===== src/rtl/timebase_update_ctrl.sv =====
// Staged period/prescale update sequencer for the PWM timebase.
// Commits immediately or on the timebase wrap boundary.
module timebase_update_ctrl #(
  parameter int APB_DWIDTH = 8,
  parameter logic [APB_DWIDTH-1:0] RST_PERIOD   = '0,
  parameter logic [APB_DWIDTH-1:0] RST_PRESCALE = '0
) (
  input  logic                  PCLK,
  input  logic                  PRESET,
  input  logic                  wr_period,
  input  logic                  wr_prescale,
  input  logic [APB_DWIDTH-1:0] cfg_wdata,
  input  logic                  commit_req,
  input  logic                  sync_mode,
  input  logic                  abort,
  input  logic [APB_DWIDTH-1:0] period_cnt,
  input  logic                  sync_pulse,
  output logic [APB_DWIDTH-1:0] period_reg,
  output logic [APB_DWIDTH-1:0] prescale_reg,
  output logic                  pending,
  output logic                  update_done,
  output logic                  wr_err,
  output logic [7:0]            commit_cnt
);

  typedef enum logic {
    IDLE,
    PENDING
  } state_t;

  state_t state_q, state_d;

  logic [APB_DWIDTH-1:0] stg_per_q, stg_per_d;
  logic [APB_DWIDTH-1:0] stg_pre_q, stg_pre_d;
  logic                  load;
  logic                  boundary;
  logic                  wr_any;

  assign boundary = sync_pulse && (period_cnt >= period_reg);
  assign wr_any   = wr_period || wr_prescale;
  assign pending  = (state_q == PENDING);

  // Live regs load from the next staging value, so a
  // same-cycle write in IDLE is forwarded into the commit.
  always_comb begin
    state_d   = state_q;
    stg_per_d = stg_per_q;
    stg_pre_d = stg_pre_q;
    load      = 1'b0;
    unique case (state_q)
      IDLE: begin
        if (wr_period)   stg_per_d = cfg_wdata;
        if (wr_prescale) stg_pre_d = cfg_wdata;
        if (commit_req && !abort) begin
          if (sync_mode) state_d = PENDING;
          else           load    = 1'b1;
        end
      end
      PENDING: begin
        if (abort) begin
          state_d = IDLE;
        end else if (boundary) begin
          load    = 1'b1;
          state_d = IDLE;
        end
      end
    endcase
  end

  always_ff @(posedge PCLK) begin
    if (PRESET) begin
      state_q      <= IDLE;
      stg_per_q    <= RST_PERIOD;
      stg_pre_q    <= RST_PRESCALE;
      period_reg   <= RST_PERIOD;
      prescale_reg <= RST_PRESCALE;
      update_done  <= 1'b0;
      wr_err       <= 1'b0;
      commit_cnt   <= 8'd0;
    end else begin
      state_q     <= state_d;
      stg_per_q   <= stg_per_d;
      stg_pre_q   <= stg_pre_d;
      update_done <= load;
      wr_err      <= pending && wr_any;
      if (load) begin
        period_reg   <= stg_per_d;
        prescale_reg <= stg_pre_d;
        commit_cnt   <= commit_cnt + 8'd1;
      end
    end
  end

endmodule


===== config.mk =====
export PLATFORM = asap7
export DESIGN_NAME = timebase_update_ctrl
export DESIGN_NICKNAME = d
export VERILOG_FILES = /design/src/rtl/timebase_update_ctrl.sv
export SDC_FILE = /design/constraint.sdc
export NUM_CORES = 1
export LEC_CHECK = 0
export BUFFER_PORTS_ARGS = -buffer_cell BUFx4_ASAP7_75t_R
export CAP_MARGIN = 20
export CORE_MARGIN = 1.2
export CORE_UTILIZATION = 50
export CORNER = WC
export CTS_BUF_LIST = BUFx2_ASAP7_75t_R
export CTS_CLUSTER_SIZE = 12
export DETAILED_ROUTE_END_ITERATION = 10
export GPL_TIMING_DRIVEN = 0
export PLACE_DENSITY = 0.85
export SYNTH_ARGS = -nofsm -noshare
export SYNTH_HDL_FRONTEND = slang
export SYNTH_SLANG_ARGS = --single-unit

===== constraint.sdc =====
# times in ps, capacitances in fF
create_clock -name PCLK -period 470 [get_ports PCLK]
set_input_delay 94 -clock PCLK [delete_from_list [all_inputs] [get_ports PCLK]]
set_output_delay 94 -clock PCLK [all_outputs]
set_load 5 [all_outputs]

**Yosys cells after proc, flatten, opt, wreduce, memory -nomap -nowiden**

Index checks and enable logic that the tools add are counted.

- Memory bits (writable): 0
- Memory bits (read-only): 0
- Input bits: 24
- Memories kept: 0
- Bits in latches: 0
- Register bits after elaboration: 43

- Shift operators: 0
- $lt $le $gt $ge: 1
- Equality and inequality tests: 0
- Bitwise gates (word level): 1
- Multiplexer cells: 14
- Div/mod/pow operators: 0
- Reduce and logical (&&, ||, !) cells: 5
- Multipliers: 0
- Add/sub/neg operators: 1

Operator list:

| cell | count |
|---|---|
| $mux 8 | 4 |
| $add 8x1->8 const B | 1 |
| $ge 8x8->1 | 1 |
| $mux 1 | 8 |
| $pmux 1 s2 | 2 |
| $logic_and 1x1->1 | 3 |
| $logic_not 1->1 | 1 |
| $logic_or 1x1->1 | 1 |
| $not 1->1 | 1 |

**Depth between registers and ports, before layout**

Gate-level depths: netlist of run 1.

- Depth in word-level cells: 5
- Gate-level depth with buffers: 7

**Worst setup path after synthesis of run 1**

No wires, ideal clock.

- Kind: reg2reg
- Start point: register state_q, in the netlist pending
- End point: register commit_cnt[7]
- Arrival time: 467.7 ps
- Period minus slack after synthesis: 497.7 ps
- Path buffers: 1
- Required time: 440.0 ps
- Library setup time: 30.0 ps
- Path slack: -27.7 ps
- Stages on the path, launching flop included: 8
- Cells stage by stage: DFFHQNx1 > INVx5 > AND3x4 > AND5x1 > AOI221x1 > BUFx6f > OR4x1 > NAND2x1

- Word-level cells in the longest chain between the ends: 2

Ends and longest elaborated chain:

| item | RTL line | RTL |
|---|---|---|
| from (decl) | 31 | `state_t state_q, state_d;` |
| from (signal assigned) | 81 | `state_q <= state_d;` |
| $not 1->1 | - |  |
| $pmux 1 s2 * | 50 | `unique case (state_q)` |
| to (signal assigned) | 89 | `commit_cnt <= commit_cnt + 8'd1;` |
| to (decl) | 23 | `output logic [7:0] commit_cnt` |

Mark *: on every way between the ends. The rest lies on a longest branch, timed or not.
A chain may end at the register's enable or synchronous reset.

**Worst setup path after layout of run 1**

- Start point: register period_reg[6]
- End point: register prescale_reg[1]

- Word-level cells in the longest chain between the ends: 5

Ends and longest elaborated chain:

| item | RTL line | RTL |
|---|---|---|
| from (decl) | 18 | `output logic [APB_DWIDTH-1:0] period_reg,` |
| from (signal assigned) | 87 | `period_reg <= stg_per_d;` |
| $ge 8x8->1 | 39 | `assign boundary = sync_pulse && (period_cnt >= period_reg);` |
| $logic_and 1x1->1 | 39 |  |
| $mux 1 | 62 | `end else if (boundary) begin` |
| $mux 1 | 60 | `if (abort) begin` |
| $pmux 1 s2 | 50 |  |
| to (signal assigned) | 88 | `prescale_reg <= stg_pre_d;` |
| to (decl) | 19 | `output logic [APB_DWIDTH-1:0] prescale_reg,` |

Every way passes these cells.

==> results of run 1 <==
==> Yosys cell counts, types with 2 or more instances <==
cell type              n  area, um2
BUFx2_ASAP7_75t_R     13      0.948
OR3x1_ASAP7_75t_R      2      0.175
NAND2x1_ASAP7_75t_R    4      0.350
OR4x1_ASAP7_75t_R      3      0.306
OAI21x1_ASAP7_75t_R    4      0.467
AND3x1_ASAP7_75t_R     3      0.262
AND2x2_ASAP7_75t_R     2      0.175
AO21x1_ASAP7_75t_R    37       3.24
INVx1_ASAP7_75t_R     30       1.31
AOI21x1_ASAP7_75t_R   17       1.98
DFFHQNx1_ASAP7_75t_R  43       12.5
XOR2x1_ASAP7_75t_R     2      0.350
OA211x2_ASAP7_75t_R    6      0.700
NOR2x1_ASAP7_75t_R    35       3.06
AO22x1_ASAP7_75t_R     2      0.262
OR2x2_ASAP7_75t_R      4      0.350
AND4x1_ASAP7_75t_R     3      0.306
==> worst max path at each step <==
stage                              from               to  slack (ps)  cells past startpoint
final                     period_reg[6]  prescale_reg[1]          14                      7
after global placement    period_cnt[7]    commit_cnt[7]         -59                      8
after detailed placement  period_cnt[7]    commit_cnt[7]         -63                      8
after floorplan           period_reg[7]    commit_cnt[7]         -20                      7
after CTS                 period_reg[4]    commit_cnt[6]           2                      7
after global routing      period_reg[7]    commit_cnt[3]          -2                      8
==> layout make-up <==
cell class | count | area (um2)
Timing Repair Buffer | 60 | 5.82
Multi-Input combinational cell | 135 | 14.1
Fill cell | 306 | 18.0
Clock buffer | 6 | 0.437
Sequential cell | 43 | 12.5
Inverter | 31 | 1.41
Buffer | 14 | 1.12
Tap cell | 54 | 1.57
Clock inverter | 2 | 0.146
==> placed cells by master, fill, tap and decap left out <==
cell type,instances
AND4x1_ASAP7_75t_R,3
INVx5_ASAP7_75t_R,1
INVx1_ASAP7_75t_R,30
AO21x1_ASAP7_75t_R,37
AND3x4_ASAP7_75t_R,1
AO22x1_ASAP7_75t_R,2
NOR2x1_ASAP7_75t_R,35
AOI221x1_ASAP7_75t_R,1
AO31x2_ASAP7_75t_R,1
OA211x2_ASAP7_75t_R,6
BUFx3_ASAP7_75t_R,3
BUFx4_ASAP7_75t_R,49
AND5x2_ASAP7_75t_R,1
BUFx6f_ASAP7_75t_R,1
AND3x1_ASAP7_75t_R,3
OA22x2_ASAP7_75t_R,1
NAND2x1_ASAP7_75t_R,4
DFFHQNx1_ASAP7_75t_R,43
BUFx2_ASAP7_75t_R,27
OR3x1_ASAP7_75t_R,2
AND2x2_ASAP7_75t_R,2
OR4x1_ASAP7_75t_R,3
OR2x2_ASAP7_75t_R,4
INVx2_ASAP7_75t_R,1
AO221x1_ASAP7_75t_R,1
INVx4_ASAP7_75t_R,1
AO211x2_ASAP7_75t_R,1
XOR2x1_ASAP7_75t_R,2
MAJx2_ASAP7_75t_R,1
XNOR2x2_ASAP7_75t_R,1
OAI21x1_ASAP7_75t_R,4
AOI21x1_ASAP7_75t_R,17
NAND3x1_ASAP7_75t_R,1
XNOR2x1_ASAP7_75t_R,1
==> repair_timing <==
item | CTS | global route
pin swaps | 1 | 5
setup endpoints to repair | 18 | 11
setup buffers | 4 | 7
gates resized for setup | 0 | 1
==> metrics by stage <==
stage | setup TNS [ps] | util (%) | cells | setup WS [ps]
finish | 0 | 67.4 | 345 | 14.0
global route | -2.51 | 67.4 | 345 | -2.15
CTS | 0 | 66.5 | 339 | 2.49
detailed placement | -760 | 64.9 | 327 | -62.8
global placement | -685 | 64.9 | 327 | -58.7
floorplan | -61.5 | - | 224 | -19.7
==> power groups by stage <==
stage,Combinational (mW),Clock (mW),Sequential [mW]
2_1_floorplan,0.0258,0,0.0971
3_3_place_gp,0.0367,0,0.0974
3_5_place_dp,0.0370,0,0.0975
4_1_cts,0.0378,0.0396,0.0938
5_1_grt,0.0408,0.0419,0.0941
6_report,0.0389,0.0392,0.0937
==> metal layers <==
metal	global-route usage, %	part of all wire (%)
M7	0	0
M6	0	0
M5	3.12	5.6
M4	2.23	8.1
M3	12.9	47
M2	14.6	39
==> cells by family (layout without fill, tap and decap cells) <==
logic type | Yosys count | count (layout) | share of synthesized area [%]
compound gates | 71 | 71 | 26.2
xor+xnor | 4 | 4 | 2.36
fa+ha+maj | 1 | 1 | 0.452
buf+inv | 46 | 113 | 8.94
flops | 43 | 43 | 43.2
simple gates | 59 | 59 | 18.8
==> worst max-delay path, cell delays in order (launching register included) <==
cell and delay [ps]:
DFFHQNx1_ASAP7_75t_R 109, OA211x2_ASAP7_75t_R 69, AO21x1_ASAP7_75t_R 41, OR2x2_ASAP7_75t_R 40
AO221x1_ASAP7_75t_R 59, BUFx2_ASAP7_75t_R 53, AO21x1_ASAP7_75t_R 44, AOI21x1_ASAP7_75t_R 19
==> results by stage, run 1 <==
Outcome:
- The run finished with clean final reports.

Placed design:
- Routability-driven placement finished with a final weighted congestion of 0.550.
- The total placed instance area is 35.8 um2.
- The post-DP HPWL is 404 um.
- The number of buffers added on ports is 49.

Detailed routing:
- The DRC marker count from the first detailed-route iteration is 26.
- The post-detailed-routing wire length is 531 um.
- For this run, design rule violations remaining after detail routing come to 0.
- The detail route stage leaves a number of antenna-violating nets equal to 0.
- The via count of the routed design is 2077.
- The ratio of routed vias to standard cells is 6.02.
- After detailed routing, the wire length on M2 is 209 um.
- After detailed routing, the M3 layer carries 248 um of wire.
- Summed over all nets, wire length on M4 after detailed routing comes to 43 um.
- The number of search-and-repair iterations in the first detailed-routing pass is 3.
- Dividing the detail-routed wire length by the instance count gives 1.54 um.

Synth:
- The net count of the mapped netlist is 248.
- For this run, asynchronously set or reset flops after synthesis account for 0%.
- Averaged over all synthesized cells, the footprint is 0.130 um2.
- After technology mapping, the gate count stands at 224.
- The cell area after technology mapping is 29.0 um2.
- Counting flops and latches in the post-synthesis netlist gives 43.
- The share of the Yosys chip area taken by registers is 43.2%.
- The number of warning messages in the yosys log is 1.
- The distinct cell type count after synthesis is 31.
- The most instantiated flip-flop cell in the synthesis netlist is DFFHQNx1_ASAP7_75t_R.

Timing:
- The measured slew at the worst slew-check pin is 128 ps.
- The worst pin sits at a relative slew slack of 60.1%.
- The smallest clock period supported by the final layout is computed as 456 ps.
- The final worst hold slack is 50.3 ps.
- Static timing analysis puts the maximum clock frequency at 2190 MHz.
- On the final layout, the worst clock skew is 9.92 ps.
- Setup violations remaining at the end of the flow were counted as 0.
- The count of final max-slew check failures came to 0.
- The final count of hold timing violations is 0.
- The worst path uses 97.0% of the clock period.

Global route:
- The first global-routing pass estimated 861 um of wire.
- In the global route stage, overall resource usage came out at 6.70%.
- The number of global-route vias before repair is 1973.
- After global routing the overflow that remains totals 0.
- Entering global routing, the biggest net connects 14 pins.

Clock network:
- Clock latency on the worst-skew pair, taken at its later pin, is 83 ps.
- For this design, the sink count on the clock tree is 43.
- The TritonCTS buffer count is 5.
- The maximum level of the CTS H-tree is 2.
- No sink is reached through more buffers than the 2 on the longest clock path.
- The root buffer cell is BUFx2_ASAP7_75t_R.
- The clock-pin slew of the registers on the worst-case setup and hold paths is 60 ps.
- TritonCTS built the clock tree.
- The number of buffers inserted by hold repair at cts is 0.

Power:
- The clock network power share is 22.8%.
- Sequential cells account for 54.5% of the total power.
- The combinational power share is 22.6%.
- Summed over all cells, the static leakage comes to 492 nW.
- The worst-case IR drop observed on VDD is 1210 uV.
- Internal power comes to 0.121 mW.
- The power density normalized to cell area is 4630 nW/um2.
- For this design the total switching power over the nets is 0.0507 mW.
- The overall power after layout is 0.172 mW.
- The switching share of total power is 29.5%.

Floorplanning:
- The floorplan step defined a die boundary enclosing 100 um2.
- The initial core utilization is 52.7%.
- The floorplan die height is 10.0 um.
- Pin placement for this block handled 51 I/O pins.
- In this run the core area contains 27 standard-cell rows.
- The core box area is 55.1 um2.
- The floorplan step set the die width to 10.0 um.

Min path:
- The startpoint of the most critical hold path is abort.
- The kind of path behind the tightest hold check is in2reg.
- The worst hold path endpoint is pending.
- The worst hold path depth is 3.

Critical path:
- The number of cell instances on the worst register-to-register path is 7.
- The nature of the critical path startpoint is a flop.
- At the worst endpoint, the arrival time is 517 ps.
- The type of element capturing the critical path is a flop.
- Data on the critical path is required at its endpoint by 531 ps.
- The beginning of the worst register-to-register path is period_reg[6].
- The worst flop-to-flop path endpoint is prescale_reg[1].
- Setup slack on the worst reg-to-reg path comes out at 14 ps.
- The critical setup path kind is reg2reg.
- Of all nets on the critical path, the largest fanout is 10.

Job:
- The max-cap check violation count is 0.

Finish:
- The post-route netlist has 35.1% of its cells at a drive strength greater than 1.
- The net count of the finished layout is 314.
- The area growth from synthesis to layout is 27.9%.
- 0 antenna diodes ended up in the layout.
- The finished cells cover 37.1 um2.
(Power assumes the default switching activity.)
==> inputs of run 2 (changes only) <==
--- a/config.mk
+++ b/config.mk
@@ -15,6 +15,7 @@
 export DETAILED_ROUTE_END_ITERATION = 10
 export GPL_TIMING_DRIVEN = 0
 export PLACE_DENSITY = 0.85
+export REMOVE_ABC_BUFFERS = 1
 export SYNTH_ARGS = -nofsm -noshare
 export SYNTH_HDL_FRONTEND = slang
 export SYNTH_SLANG_ARGS = --single-unit
==> run 2 against run 1 <==
Net effect:
- sequential share of layout area rose by 0.87 points
- routed wire length fell by 4.1%
- setup slack got worse by 9.0 ps
- via count fell by 1.5%
- die area did not move
- critical endpoint is now period_reg[3]
- largest cell class unchanged
- largest power group unchanged
- highest routed layer unchanged
==> results by stage, run 2 (synthesis gave the netlist of run 1 again) <==
Outcome:
- The flow ran to the end, and the final reports show no timing, DRC or antenna violations.

Detailed routing:
- Dividing the detail-routed wire length by the instance count gives 1.53 um.
- Dividing the detail-routed via count by the number of cells gives 6.14.
- The wire length on M2 is 192 um.
- The DRC marker count from the first detailed-route iteration is 47.
- The via count of the routed design is 2045.
- The number of nets with antenna violations after detailed routing is 0.
- The number of search-and-repair iterations in the first detailed-routing pass is 4.
- The amount of wire on M3 after detailed routing is 230 um.
- Wires add up to 509 um.
- Summed over all nets, wire length on M4 after detailed routing comes to 62 um.
- After detailed routing, the number of remaining DRC violations is 0.

Global route:
- The largest net degree at the start of global routing is 36.
- The busiest metal layer after global routing is M2.
- The number of global-route vias before repair is 2001.
- For this run, the total global-route usage over all layers was measured as 6.34%.
- The M3 global-route usage is 12.2%.
- The first global-routing pass estimated 832 um of wire.
- The total grt overflow is 0.
- The M2 global-route usage is 13.1%.
- Global routing consumed, on the M4 layer, 3.49% of the routing resources.

Power:
- The sequential share of power is 55.5%.
- The internal portion of the total power is 0.118 mW.
- In this run, the clock network consumes 22.1% of the power.
- The worst vdd rail ir drop is 1570 uV.
- Summing internal, switching and leakage power gives 0.169 mW.
- In this run the power density over the cells is 4660 nW/um2.
- In this run the static leakage power is 474 nW.
- In this run, the combinational gates consume 22.3% of the power.
- The switching power summed over all nets is 0.0499 mW.
- Net switching is 29.6% of the power.

Floorplanning:
- During I/O placement, the number of pins put on the boundary was 51.
- The floorplan die height is 10.0 um.
- For this configuration, the core starts out at a cell density of 52.7%.
- The width of the chip is 10.0 um.
- The floorplan has 27 rows.
- The floorplan step defined a die boundary enclosing 100 um2.
- The core box area is 55.1 um2.

Finish:
- The proportion of layout cells with a drive suffix above 1 is 31.9%.
- The area taken by multi-input logic gates is 14.1 um2.
- The top cell types in the final layout, fill and taps aside, are BUFx4_ASAP7_75t_R, DFFHQNx1_ASAP7_75t_R, AO21x1_ASAP7_75t_R, NOR2x1_ASAP7_75t_R, INVx1_ASAP7_75t_R.
- For this run, the post-layout net count is 302.
- The summed area of non-filler cells in the final layout is 36.2 um2.
- The area growth from synthesis to layout is 24.7%.
- Excluding fillers, the count of instances in the completed layout stands at 333.
- The count of filler cells inserted in the layout is 283.
- At the end of the flow the core is filled with cells to 65.7%.
- The number of diodes added for antenna fixing is 0.
- The commonest non-fill, non-tap cell in the layout is BUFx4_ASAP7_75t_R.
- Registers take 12.5 um2.

Critical path:
- The critical path arrival is 524 ps.
- Counting cells, the worst reg-to-reg path comes to 8.
- The peak fanout along the critical path is 6.
- The worst setup path is launched from a flop.
- The worst flop-to-flop path endpoint is period_reg[3].
- The critical setup path kind is reg2reg.
- The worst-case register-to-register setup slack is 5 ps.
- For the worst setup path, the data required time is 529 ps.
- STA classifies the critical path endpoint as a flop.
- The beginning of the worst register-to-register path is period_reg[4].

Placed design:
- The global placer's final weighted congestion is 0.528.
- Once placement finished, the instance area stood at 35.0 um2.
- The cell count after placement is 317.
- Detailed placement finished with a half-perimeter wire length of 373 um.
- OpenSTA, run right after detailed placement, puts the worst setup slack at -71.7 ps.
- The number of buffers added on ports is 50.

Clock network:
- The clock net in this run drives a total of 43 sinks.
- The maximum clock path buffer count is 2.
- The TritonCTS buffer count is 5.
- Clock-pin slew was measured on the worst setup and hold paths at 62 ps.
- The later pin in the worst-skew pair is clocked with a latency of 83 ps.
- The H-tree generated during clock tree synthesis spans 2 levels.
- TritonCTS built the clock tree.
- Clock tree synthesis selected as its root buffer the cell BUFx2_ASAP7_75t_R.

Timing:
- In the finished design, the share of the clock period the worst path needs comes to 98.9%.
- For the pin with the worst max-slew slack, the measured transition is 222 ps.
- Timing would allow up to 2150 MHz.
- The worst-case setup margin in the final layout is 5.00 ps.
- The setup violation total in the final timing report is 0.
- The worst slew margin relative to its limit is 30.7%.
- Setup repair after global routing could not meet its margin everywhere.
- After routing, the total negative slack on setup checks comes to 0 ps.
- On the final layout, the worst clock skew is 8.65 ps.
- The count of final max-slew check failures was 0.
- The final worst hold slack is 50.0 ps.
- The minimum clock period is 465 ps.
- The final count of hold timing violations was 0.

Min path:
- The worst hold path endpoint is pending.
- The worst hold path was traced through 3 stages.
- The startpoint of the most critical hold path is abort.
- The tightest min-delay check is of the in2reg type.

Job:
- The tool flagged a number of max-cap violations equal to 0.
## run 2: routing by layer
metal | up-vias | share of wire, %
M2 | 1068 | 38
M5 | 0 | 4.7
M3 | 111 | 45
M1 | 840 | -
M6 | 0 | 0
M4 | 26 | 12
M7 | - | 0
## run 2: how the worst max path moves through the flow
| stage | slack, ps | from | cells past startpoint | end |
|---|---|---|---|---|
| floorplan | -139 | pending | 6 | commit_cnt[7] |
| global placement | -205 | period_cnt[6] | 7 | commit_cnt[6] |
| detailed placement | -72 | abort | 7 | commit_cnt[0] |
| CTS | 7 | period_reg[4] | 6 | commit_cnt[0] |
| global route | -8 | period_reg[4] | 8 | period_reg[3] |
| finish | 5 | period_reg[4] | 8 | period_reg[3] |
## run 2: power groups by stage
stage          registers (mW)  logic [mW]  clock network [mW]
3_3_place_gp           0.0974      0.0356                   0
3_5_place_dp           0.0975      0.0364                   0
2_1_floorplan          0.0971      0.0237                   0
5_1_grt                0.0941      0.0395              0.0398
6_report               0.0937      0.0376              0.0373
4_1_cts                0.0937      0.0376              0.0372
## run 2: cell type report
type | instances | area share, %
Clock buffer | 5 | 1.01
Clock inverter | 3 | 0.483
Inverter | 31 | 3.91
Multi-Input combinational cell | 136 | 38.8
Sequential cell | 43 | 34.6
Tap cell | 54 | 4.35
Timing Repair Buffer | 61 | 16.8
## run 2: repair_timing
item / CTS / global route
setup endpoints to repair: 24 / 4
pin swaps: 1 / 4
setup buffers: 7 / 0
resized for setup: 1 / 0
cloned: 0 / 1
hold buffers: 0 / 0
## run 2: worst max-delay path, stage by stage (launching register included)
cell and delay, ps:
DFFHQNx1_ASAP7_75t_R 109, XNOR2x1_ASAP7_75t_R 43, AOI21x1_ASAP7_75t_R 29, AND5x1_ASAP7_75t_R 79, AOI221x1_ASAP7_75t_R 46, BUFx3_ASAP7_75t_R 46, BUFx6f_ASAP7_75t_R 30, BUFx3_ASAP7_75t_R 38
AOI21x1_ASAP7_75t_R 20
